**config.mk**
```make
export PLATFORM = ihp-sg13g2
export DESIGN_NAME = itcm_loader
export DESIGN_NICKNAME = d
export VERILOG_FILES = /design/src/rtl/itcm_loader_pkg.sv /design/src/rtl/ldr_word_asm.sv /design/src/rtl/itcm_loader.sv
export SDC_FILE = /design/constraint.sdc
export NUM_CORES = 1
export LEC_CHECK = 0
export ABC_CLOCK_PERIOD_IN_PS = 4700
export BUFFER_PORTS_ARGS = -buffer_cell sg13g2_buf_2
export CORE_MARGIN = 18
export CORE_UTILIZATION = 65
export DETAILED_ROUTE_END_ITERATION = 16
export PLACE_DENSITY_LB_ADDON = 0.25
export SLEW_MARGIN = 10
export SYNTH_ARGS = -nofsm -noshare
export SYNTH_HDL_FRONTEND = slang
export SYNTH_SLANG_ARGS = --single-unit
```
**constraint.sdc**
```tcl
create_clock -name clk -period 4.7 [get_ports clk]
set_input_delay 0.235 -clock clk [delete_from_list [all_inputs] [get_ports clk]]
set_output_delay 0.235 -clock clk [all_outputs]
set_load 0.02 [all_outputs]
```
**src/rtl/itcm_loader_pkg.sv**
```systemverilog
// Shared widths, frame constants, state encodings and error codes for the
// ITCM boot loader.
package itcm_loader_pkg;

    localparam int unsigned ITCM_RAM_AW = 10;
    localparam int unsigned ITCM_RAM_DW = 32;
    localparam int unsigned ITCM_RAM_MW = 4;

    localparam logic [7:0] LDR_SYNC = 8'hA5;

    localparam logic [2:0] LDR_IDLE   = 3'd0;
    localparam logic [2:0] LDR_HDR    = 3'd1;
    localparam logic [2:0] LDR_DATA   = 3'd2;
    localparam logic [2:0] LDR_CSUM   = 3'd3;
    localparam logic [2:0] LDR_VERIFY = 3'd4;

    localparam logic [1:0] LDR_ERR_RANGE  = 2'd1;
    localparam logic [1:0] LDR_ERR_CSUM   = 2'd2;
    localparam logic [1:0] LDR_ERR_VERIFY = 2'd3;

    // BASE must lie inside ITCM and BASE+N must not run past the end (33-bit sum).
    function automatic logic range_ok(input logic [31:0] base, input logic [15:0] n);
        logic [32:0] end_a;
        end_a = {1'b0, base} + {17'd0, n};
        return (base[31:ITCM_RAM_AW] == '0) && (end_a <= (33'd1 << ITCM_RAM_AW));
    endfunction

endpackage

```
**src/rtl/ldr_word_asm.sv**
```systemverilog
// Byte-to-word shifter: assembles four bytes little-endian and pulses
// word_valid_o, with the full word, on the cycle the 4th byte arrives.
module ldr_word_asm
    import itcm_loader_pkg::*;
(
    input  logic                   clk,
    input  logic                   rst_n,
    input  logic                   clr_i,
    input  logic                   byte_valid_i,
    input  logic [7:0]             byte_i,
    output logic                   word_valid_o,
    output logic [ITCM_RAM_DW-1:0] word_o
);

    logic [1:0]  cnt_q, cnt_d;
    logic [23:0] sh_q, sh_d;

    always_comb begin
        cnt_d = cnt_q;
        sh_d  = sh_q;
        if (clr_i) begin
            cnt_d = '0;
        end else if (byte_valid_i) begin
            cnt_d = cnt_q + 2'd1;
            sh_d  = {byte_i, sh_q[23:8]};
        end
    end

    assign word_valid_o = byte_valid_i && (cnt_q == 2'd3);
    assign word_o       = {byte_i, sh_q};

    always_ff @(posedge clk or negedge rst_n) begin
        if (!rst_n) begin
            cnt_q <= '0;
            sh_q  <= '0;
        end else begin
            cnt_q <= cnt_d;
            sh_q  <= sh_d;
        end
    end

endmodule

```
**src/rtl/itcm_loader.sv**
```systemverilog
// Boot-time ITCM loader: receives a framed byte stream, writes words into ITCM,
// checks the frame checksum, reads back to verify, and releases the core.
module itcm_loader
    import itcm_loader_pkg::*;
(
    input  logic                   clk,
    input  logic                   rst_n,
    input  logic                   in_valid,
    input  logic [7:0]             in_data,
    output logic                   in_ready,
    output logic                   itcm_ram_we,
    output logic [ITCM_RAM_AW-1:0] itcm_ram_addr,
    output logic [ITCM_RAM_DW-1:0] itcm_ram_din,
    output logic [ITCM_RAM_MW-1:0] itcm_ram_wem,
    input  logic [ITCM_RAM_DW-1:0] itcm_ram_dout,
    output logic                   core_rst_n,
    output logic                   done,
    output logic                   err,
    output logic [1:0]             err_code
);

    logic [2:0]             state_q, state_d;
    logic [2:0]             hcnt_q, hcnt_d;
    logic [31:0]            base_q, base_d;
    logic [15:0]            cnt_q, cnt_d;
    logic [15:0]            k_q, k_d;
    logic [16:0]            vcnt_q, vcnt_d;
    logic [7:0]             sum_q, sum_d;
    logic [ITCM_RAM_DW-1:0] wsig_q, wsig_d;
    logic [ITCM_RAM_DW-1:0] rsig_q, rsig_d;
    logic                   we_q, we_d;
    logic [ITCM_RAM_AW-1:0] addr_q, addr_d;
    logic [ITCM_RAM_DW-1:0] din_q, din_d;
    logic [ITCM_RAM_MW-1:0] wem_q, wem_d;
    logic                   crst_q, crst_d;
    logic                   done_q, done_d;
    logic                   err_q, err_d;
    logic [1:0]             ecode_q, ecode_d;

    logic                   acc;
    logic [7:0]             sum_add;
    logic [15:0]            n_last;
    logic [15:0]            k_inc;
    logic [16:0]            vj;
    logic [ITCM_RAM_AW-1:0] wr_addr;
    logic [ITCM_RAM_AW-1:0] rd_addr;
    logic [ITCM_RAM_DW-1:0] rsig_nx;
    logic                   wa_valid;
    logic [ITCM_RAM_DW-1:0] wa_word;

    assign in_ready = (state_q != LDR_VERIFY);
    assign acc      = in_valid && in_ready;
    assign sum_add  = sum_q + in_data;
    assign n_last   = {in_data, cnt_q[15:8]};
    assign k_inc    = k_q + 16'd1;
    assign vj       = vcnt_q + 17'd1;
    assign wr_addr  = base_q[ITCM_RAM_AW-1:0] + k_q[ITCM_RAM_AW-1:0];
    assign rd_addr  = base_q[ITCM_RAM_AW-1:0] + vj[ITCM_RAM_AW-1:0];
    assign rsig_nx  = rsig_q ^ ((vj >= 17'd2) ? itcm_ram_dout : '0);

    ldr_word_asm u_word_asm (
        .clk          (clk),
        .rst_n        (rst_n),
        .clr_i        (acc && (state_q == LDR_IDLE) && (in_data == LDR_SYNC)),
        .byte_valid_i (acc && (state_q == LDR_DATA)),
        .byte_i       (in_data),
        .word_valid_o (wa_valid),
        .word_o       (wa_word)
    );

    always_comb begin
        state_d = state_q;
        hcnt_d  = hcnt_q;
        base_d  = base_q;
        cnt_d   = cnt_q;
        k_d     = k_q;
        vcnt_d  = vcnt_q;
        sum_d   = sum_q;
        wsig_d  = wsig_q;
        rsig_d  = rsig_q;
        we_d    = 1'b0;
        addr_d  = addr_q;
        din_d   = din_q;
        wem_d   = '0;
        crst_d  = crst_q;
        done_d  = done_q;
        err_d   = err_q;
        ecode_d = ecode_q;

        case (state_q)
            LDR_IDLE: begin
                if (acc && (in_data == LDR_SYNC)) begin
                    state_d = LDR_HDR;
                    done_d  = 1'b0;
                    err_d   = 1'b0;
                    ecode_d = '0;
                    crst_d  = 1'b0;
                    sum_d   = '0;
                    hcnt_d  = '0;
                    k_d     = '0;
                    wsig_d  = '0;
                end
            end
            LDR_HDR: begin
                if (acc) begin
                    sum_d  = sum_add;
                    hcnt_d = hcnt_q + 3'd1;
                    if (hcnt_q < 3'd4) begin
                        base_d = {in_data, base_q[31:8]};
                    end else begin
                        cnt_d = n_last;
                    end
                    if (hcnt_q == 3'd5) begin
                        if (!range_ok(base_q, n_last)) begin
                            err_d   = 1'b1;
                            ecode_d = LDR_ERR_RANGE;
                            state_d = LDR_IDLE;
                        end else if (n_last == 16'd0) begin
                            state_d = LDR_CSUM;
                        end else begin
                            state_d = LDR_DATA;
                        end
                    end
                end
            end
            LDR_DATA: begin
                if (acc) begin
                    sum_d = sum_add;
                end
                if (wa_valid) begin
                    we_d   = 1'b1;
                    wem_d  = '1;
                    addr_d = wr_addr;
                    din_d  = wa_word;
                    wsig_d = wsig_q ^ wa_word;
                    k_d    = k_inc;
                    if (k_inc == cnt_q) begin
                        state_d = LDR_CSUM;
                    end
                end
            end
            LDR_CSUM: begin
                if (acc) begin
                    if (sum_add != 8'd0) begin
                        err_d   = 1'b1;
                        ecode_d = LDR_ERR_CSUM;
                        state_d = LDR_IDLE;
                    end else begin
                        // First readback address goes out on the CSUM edge so
                        // VERIFY spans exactly N+1 cycles.
                        state_d = LDR_VERIFY;
                        vcnt_d  = '0;
                        rsig_d  = '0;
                        if (cnt_q != 16'd0) begin
                            addr_d = base_q[ITCM_RAM_AW-1:0];
                        end
                    end
                end
            end
            LDR_VERIFY: begin
                vcnt_d = vj;
                rsig_d = rsig_nx;
                if (vj < {1'b0, cnt_q}) begin
                    addr_d = rd_addr;
                end
                if (vj > {1'b0, cnt_q}) begin
                    state_d = LDR_IDLE;
                    if (rsig_nx == wsig_q) begin
                        done_d = 1'b1;
                        crst_d = 1'b1;
                    end else begin
                        err_d   = 1'b1;
                        ecode_d = LDR_ERR_VERIFY;
                    end
                end
            end
            default: state_d = LDR_IDLE;
        endcase
    end

    always_ff @(posedge clk or negedge rst_n) begin
        if (!rst_n) begin
            state_q <= LDR_IDLE;
            hcnt_q  <= '0;
            base_q  <= '0;
            cnt_q   <= '0;
            k_q     <= '0;
            vcnt_q  <= '0;
            sum_q   <= '0;
            wsig_q  <= '0;
            rsig_q  <= '0;
            we_q    <= 1'b0;
            addr_q  <= '0;
            din_q   <= '0;
            wem_q   <= '0;
            crst_q  <= 1'b0;
            done_q  <= 1'b0;
            err_q   <= 1'b0;
            ecode_q <= '0;
        end else begin
            state_q <= state_d;
            hcnt_q  <= hcnt_d;
            base_q  <= base_d;
            cnt_q   <= cnt_d;
            k_q     <= k_d;
            vcnt_q  <= vcnt_d;
            sum_q   <= sum_d;
            wsig_q  <= wsig_d;
            rsig_q  <= rsig_d;
            we_q    <= we_d;
            addr_q  <= addr_d;
            din_q   <= din_d;
            wem_q   <= wem_d;
            crst_q  <= crst_d;
            done_q  <= done_d;
            err_q   <= err_d;
            ecode_q <= ecode_d;
        end
    end

    assign itcm_ram_we   = we_q;
    assign itcm_ram_addr = addr_q;
    assign itcm_ram_din  = din_q;
    assign itcm_ram_wem  = wem_q;
    assign core_rst_n    = crst_q;
    assign done          = done_q;
    assign err           = err_q;
    assign err_code      = ecode_q;

endmodule

```
==> results of run 1 <==
[worst paths after layout]
| check | to | startpoint |
|---|---|---|
| worst min-delay path | rsig_q[3] | itcm_ram_dout[3] |
| min in group asynchronous | wsig_q[27] | rst_n |
| worst max register to register | rsig_q[31] | sum_q[0] |
| max in group asynchronous | vcnt_q[4] | rst_n |
| worst max-delay path | rsig_q[31] | sum_q[0] |
| worst min register to register | itcm_ram_addr[8] | itcm_ram_addr[8] |
[metrics by stage]
| stage | cell area [µm²] | util |
|---|---|---|
| 2_1_floorplan | 27330 | - |
| 3_3_place_gp | 27220 | 0.6522 |
| 3_5_place_dp | 27220 | 0.6522 |
| 4_1_cts | 28890 | 0.6921 |
| 5_1_grt | 28890 | 0.6921 |
| 6_report | 28890 | 0.6921 |
[cells in the final DEF, fill, tap and decap left out, drive strengths merged, types with 18 or more instances in the layout]
cell type and instances:
a21o 34, a21oi 91, a221oi 18, a22oi 23, and2 38, buf 282
dfrbpq 232, inv 103, mux2 57, nand2 184, nand2b 24, nand3 56
nand4 25, nor2 140, nor2b 26, nor3 41, nor4 37, o21ai 304
or2 19, xnor2 82, xor2 71
[critical path, cell delays in order (launching register included)]
cell      delay (ns)
dfrbpq_1        0.23
a21o_1          0.17
a221oi_1        0.17
nor2_1          0.10
a21o_1          0.19
a221oi_1        0.34
o21ai_1         0.11
a221oi_1        0.36
nand2b_1        0.17
o21ai_1         0.14
buf_1           0.18
buf_1           0.16
buf_1           0.19
o21ai_1         0.15
o21ai_1         0.09
[power breakdown]
part / switching (µW) / total [µW] / internal [µW]
sequential: 126 / 2930 / 2800
clock: 595 / 1720 / 1130
combinational: 325 / 566 / 241
total: 1050 / 5220 / 4170
[sequential cells by signal (all words and copies together) (netlist names)]
register          cells
itcm_ram_din         32
u_word_asm.cnt_q      2
sum_q                 8
vcnt_q               17
state_q               3
rsig_q               32
u_word_asm.sh_q      24
wsig_q               32
base_q               32
itcm_ram_wem          1
itcm_ram_addr        10
err_code              2
hcnt_q                3
err                   1
k_q                  16
cnt_q                16
done                  1
[metal layers]
layer / GRT usage / wire (µm)
Metal2: 0.2957 / 27030
Metal3: 0.2088 / 26180
Metal4: 0.004220 / 2367
Metal5: 0 / 2
[final cells by class]
class                   instances  area [µm²]
multi-input cells            1320       13380
fillers                      1945       12850
flip-flops and latches        232       11370
repair buffers                241        1921
clock buffers                  41        1664
inverters                     103       560.7
[cell families (layout without fill, tap and decap cells)]
| kind of cell | after synthesis | in the layout | synth area share |
|---|---|---|---|
| buffers and inverters | 335 | 385 | 0.09480 |
| AO/OA/AOI/OAI | 470 | 470 | 0.1656 |
| flip-flops | 232 | 232 | 0.4158 |
| AND/OR/NAND/NOR | 640 | 640 | 0.2047 |
| multiplexers | 57 | 57 | 0.03784 |
| XOR/XNOR | 153 | 153 | 0.08126 |
==> flow_metrics.py, run 1 <==
metrics = {
    "logic_synthesis": {
        "synth_warnings": 1,
        "ys_seq_elements": 232,
        "synth.distinct_cells": 34,
        "syn-num-nets": 1930,
        "synth_ff_type": "dfrbpq_1",
        "synth.most_common_cell": "o21ai_1",
        "synth_common_cells": "304 x o21ai_1, 232 x dfrbpq_1, 184 x nand2_1, 168 x buf_1, 136 x nor2_1",
        "synth_area_leaders": "dfrbpq_1 42%, o21ai_1 10%, nand2_1 4.9%",
        "syn_inst": 1887,
        "yosys.area.top_type_share": 0.4158,
        "yosysTopAreaCell": "dfrbpq_1",
        "yosysSeqAreaShare": 0.4158,
        "avgSynthCellArea_um2": 14.48,
        "synth.cell_area_um2": 27330,
    },
    "timing": {
        "period_share": 0.6146,
        "holdWs_ns": 0.1368,
        "setup_tns_ns": 0,
        "finalSetupViolCount": 0,
        "slew_violations": 0,
        "layout_min_cycle_time_ns": 2.889,
        "max_freq_ghz": 0.3462,
        "fin_ws_ns": 1.811,
        "skew_ns": 0.01320,
        "drv_fanout": 0,
        "max_slew_margin": 0.8176,
        "tightest_slew_ns": 0.4574,
        "rsz0062_at_grt": "no",
        "hold_viol_final": 0,
    },
    "finish": {
        "antenna_cells": 0,
        "drive_gt1_frac": 0.07434,
        "finalNonFillerCells": 1937,
        "final_nets": 1979,
        "areaGrowthSynthToFinish_pct": 5.689,
    },
    "pwr": {
        "vdd_drop_max_mv": 4.397,
        "powerDensity_nw_per_um2": 180.6,
        "leakage_uw": 0.9811,
        "power_uw": 5218,
    },
    "worst_setup_path": {
        "ff2ff_setup_slack_ns": 1.81,
        "crit_path_end_kind": "flop",
        "cp.arrival_ns": 3.05,
        "required_ns": 4.86,
        "critPathLaunchType": "flop",
        "path_class": "reg -> reg",
        "critical_path.max_fanout": 8,
        "ff2ff_path_depth": 14,
    },
    "global_route": {
        "grtUsageTotal": 0.1249,
        "grt_pass1_wl_mm": 86.28,
        "overflow": 0,
        "grt_pass1_vias": 12830,
        "antenna_found_initial": 0,
        "grt_max_degree": 9,
    },
    "cts": {
        "post-cts-setup-buffers": 0,
        "cts-resized-gates": 0,
        "cts_tree": "built",
        "cts.clk_slew.worst_paths_ns": 0.03,
        "clk_latency_ns": 0.30,
        "clockBufferDepth": 3,
        "cts_buffers": 38,
        "clock-sinks": 232,
        "htreeDepth": 3,
        "cts_hold_buffers": 0,
        "clockRootBuffer": "buf_8",
    },
    "floorplanning": {
        "ios": 96,
        "start_util": 0.6548,
        "die_height_um": 241.1,
        "core_area_um2": 41740,
        "die_w_um": 241.1,
        "nWellTaps": 0,
        "die_area_um2": 58110,
        "rows": 54,
    },
    "routing": {
        "totalWireLength_mm": 55.57,
        "detail_route.first_pass.iterations": 6,
        "drtAntennaViolNets": 0,
        "routed_via_density": 6.764,
        "drcViolationCount": 0,
        "num_vias": 13100,
        "routedWlPerCell_um": 28.69,
        "drt_iter0_markers": 1056,
    },
    "placed_design": {
        "portBuffers": 95,
        "place_ws_ns": 1.767,
        "gp_congestion": 0.5121,
        "dpl.hpwl_mm": 43.25,
        "dp.cells": 1896,
    },
    "outcome": {
        "status": "finished, final reports clean",
    },
    "min_path": {
        "worstHoldPathCells": 3,
        "holdCritPathClass": "in -> reg",
    },
    "flow_run": {
        "drv_cap": 0,
    },
}
(Power assumes the default switching activity.)
==> inputs of run 2 (changes only) <==
--- a/config.mk
+++ b/config.mk
@@ -5,10 +5,11 @@
 export SDC_FILE = /design/constraint.sdc
 export NUM_CORES = 1
 export LEC_CHECK = 0
-export ABC_CLOCK_PERIOD_IN_PS = 4700
+export ABC_AREA = 1
+export ABC_CLOCK_PERIOD_IN_PS = 2700
 export BUFFER_PORTS_ARGS = -buffer_cell sg13g2_buf_2
 export CORE_MARGIN = 18
-export CORE_UTILIZATION = 65
+export CORE_UTILIZATION = 61
 export DETAILED_ROUTE_END_ITERATION = 16
 export PLACE_DENSITY_LB_ADDON = 0.25
 export SLEW_MARGIN = 10
==> constraint.sdc (replaced) <==
create_clock -name clk -period 2.7 [get_ports clk]
set_input_delay 0.135 -clock clk [delete_from_list [all_inputs] [get_ports clk]]
set_output_delay 0.135 -clock clk [all_outputs]
set_load 0.02 [all_outputs]
==> flow_metrics.py, run 2 <==
metrics = {
    "logic_synthesis": {
        "synth_area_leaders": "dfrbpq_1 48%, nand2_1 13%, o21ai_1 8.4%",
        "syn_inst": 1711,
        "yosysTopAreaCell": "dfrbpq_1",
        "synthSimpleGateAreaFrac": 0.2468,
        "avgSynthCellArea_um2": 13.97,
        "synth_comb_area_leader": "simple AND/OR/NAND/NOR gates",
        "syn-num-nets": 1754,
        "ys_seq_elements": 232,
        "synth_compound_area_frac": 0.1217,
        "synthMuxAreaShare": 0.007590,
        "synth_common_cells": "413 x nand2_1, 239 x inv_1, 232 x dfrbpq_1, 222 x o21ai_1, 108 x nor2_1",
        "synthXorXnorAreaFrac": 0.06315,
        "synth.most_common_cell": "nand2_1",
        "synth_warnings": 1,
        "synth_ff_type": "dfrbpq_1",
        "synth.cell_area_um2": 23900,
        "synth.distinct_cells": 33,
        "yosys.area.top_type_share": 0.4755,
        "yosysSeqAreaShare": 0.4755,
    },
    "worst_setup_path": {
        "cp-startpoint": "vcnt_q[1]",
        "critical_path.max_fanout": 8,
        "cpMostUsedCell": "nand2_2",
        "cp.arrival_ns": 2.85,
        "reg2reg_from": "vcnt_q[1]",
        "crit_path_end_kind": "flop",
        "ff2ff_setup_slack_ns": 0.02,
        "ff2ff_path_depth": 28,
        "slowest_delay_ns": 0.19,
        "required_ns": 2.87,
        "r2r_end": "err_code[1]",
        "critPathLaunchType": "flop",
        "path_class": "reg -> reg",
        "crit_path_end": "err_code[1]",
        "slowest_stage": "dfrbpq_2",
    },
    "pwr": {
        "p_int_uw": 7829,
        "powerDensity_nw_per_um2": 374.8,
        "leakage_uw": 0.8889,
        "power.switching_uw": 2515,
        "clkPwrFrac": 0.289,
        "seqPwrFrac": 0.524,
        "vdd_drop_max_mv": 8.180,
        "swShare": 0.2431,
        "power_uw": 10350,
        "power_frac_comb": 0.187,
    },
    "timing": {
        "layout_min_cycle_time_ns": 2.677,
        "skew_ns": 0.009199,
        "max_freq_ghz": 0.3735,
        "finalSetupViolCount": 0,
        "rsz0062_at_grt": "yes",
        "tightest_slew_ns": 0.4987,
        "slew_violations": 0,
        "period_share": 0.9916,
        "max_slew_margin": 0.8011,
        "hold_viol_final": 0,
        "setup_tns_ns": 0,
        "drv_fanout": 0,
    },
    "finish": {
        "nFillCells": 1795,
        "final_common_cell": "nand2_1",
        "antenna_cells": 0,
        "drive_gt1_frac": 0.1254,
        "layout_common_cells": "385 x nand2_1, 239 x inv_1, 229 x dfrbpq_1",
        "multi_input_area_um2": 10650,
        "areaGrowthSynthToFinish_pct": 15.46,
        "register_area_um2": 11370,
        "final_nets": 2027,
        "finalNonFillerCells": 1985,
    },
    "cts": {
        "clockRootBuffer": "buf_8",
        "clockBufferDepth": 3,
        "clk_latency_ns": 0.29,
        "htreeDepth": 3,
        "cts_tree": "built",
        "cts_buffers": 38,
        "clock-sinks": 232,
        "cts.clk_slew.worst_paths_ns": 0.02,
    },
    "floorplanning": {
        "die_height_um": 234.0,
        "ios": 96,
        "rows": 52,
        "core_area_um2": 38780,
        "start_util": 0.6165,
        "die_area_um2": 54740,
        "nWellTaps": 0,
        "die_w_um": 234.0,
    },
    "placed_design": {
        "portBuffers": 95,
        "dpl.hpwl_mm": 37.72,
        "dp.cells": 1865,
        "gp_congestion": 0.4986,
    },
    "min_path": {
        "holdCritPathClass": "in -> reg",
        "min_from": "in_data[5]",
    },
    "global_route": {
        "antenna_found_initial": 0,
        "overflow": 0,
        "grtUsageTotal": 0.1180,
        "grt_pass1_wl_mm": 76.47,
        "grt_max_degree": 9,
        "grt_pass1_vias": 11410,
    },
    "routing": {
        "routedWlPerCell_um": 25.26,
        "routed_via_density": 6.070,
        "detail_route.first_pass.iterations": 5,
        "drcViolationCount": 0,
        "drtAntennaViolNets": 0,
        "drt_iter0_markers": 921,
        "num_vias": 12050,
        "totalWireLength_mm": 50.14,
    },
    "outcome": {
        "status": "finished, final reports clean",
    },
    "flow_run": {
        "drv_cap": 0,
    },
}
==> run 2: changes by cell type in the layout (fill, tap and decap cells not counted), sizes merged, moves of 17 or more <==
cell / before / now
a21o: 34 / 1
a221oi: 18 / 1
and2: 38 / 2
buf: 282 / 344
inv: 103 / 243
mux2: 57 / 10
nand2: 184 / 445
nand3: 56 / 76
nor2: 140 / 120
nor3: 41 / 19
nor4: 37 / 11
o21ai: 304 / 222
or2: 19 / 1
xor2: 71 / 19
==> run 2: repair_timing <==
item / CTS / global route
endpoints found under the setup margin: 4 / 11
endpoints found under the hold margin: 1 / 0
gates resized for setup: 18 / 48
setup buffers: 10 / 71
hold buffers: 1 / 0
pin swaps: 16 / 40
==> run 2: worst max-delay path, delay by kind of cell, from the launching register on <==
kind / cells / cell delay, ns
buffers and inverters: 4 / 0.45
and+or+nand+nor: 21 / 1.52
DFF: 1 / 0.19
xor gates and xnor gates: 3 / 0.38
==> run 2: cells by family (layout without fill, tap and decap cells) <==
kind of cell,after synthesis,after routing
and+or+nand+nor,733,733
AOI/OAI and AO/OA,318,318
buffers and inverters,314,588
DFF,232,232
xor gates and xnor gates,104,104
muxes,10,10
==> run 2: how the worst min path moves through the flow <==
stage                  to  slack (ns)  cells after the start
2_1_floorplan   base_q[0]        0.23                      0
3_3_place_gp   rsig_q[23]        0.28                      2
3_5_place_dp   rsig_q[23]        0.28                      2
4_1_cts         cnt_q[13]        0.09                      3
5_1_grt         cnt_q[14]        0.09                      3
6_report        cnt_q[13]        0.11                      3
==> run 2: power by group through the flow <==
stage | clock [µW] | sequential (µW) | combinational [µW]
floorplan | 0 | 5320 | 1390
global placement | 0 | 5430 | 1730
global route | 3120 | 5460 | 2160
CTS | 2990 | 5420 | 1810
finish | 2990 | 5420 | 1940
detailed placement | 0 | 5440 | 1790
==> run 2: through the flow <==
step | worst slack, ns | cell area [µm²] | utilization | hold WS (ns)
2_1_floorplan | 0.2452 | 23900 | - | 0.2320
3_3_place_gp | 0.02815 | 25040 | 0.6458 | 0.2791
3_5_place_dp | -0.1104 | 25040 | 0.6458 | 0.2850
4_1_cts | 0.002322 | 26880 | 0.6932 | 0.09457
5_1_grt | -0.1676 | 27600 | 0.7118 | 0.08945
6_report | 0.02273 | 27600 | 0.7118 | 0.1082
==> run 2: metal layers <==
metal | share of wire | track usage | vias to the layer above | wire length (µm)
Metal3 | 0.44 | 0.1901 | 410 | 22260
Metal1 | - | - | 6150 | -
Metal4 | 0.055 | 0.003909 | 11 | 2737
Metal2 | 0.50 | 0.2887 | 5478 | 25110
Metal5 | 0.00070 | 0 | - | 35
==> run 2: layout make-up <==
class / count / area share
Clock buffer: 41 / 0.06028
Sequential cell: 232 / 0.4120
Timing Repair Buffer: 304 / 0.09387
Multi-Input combinational cell: 1165 / 0.3857
Inverter: 243 / 0.04819
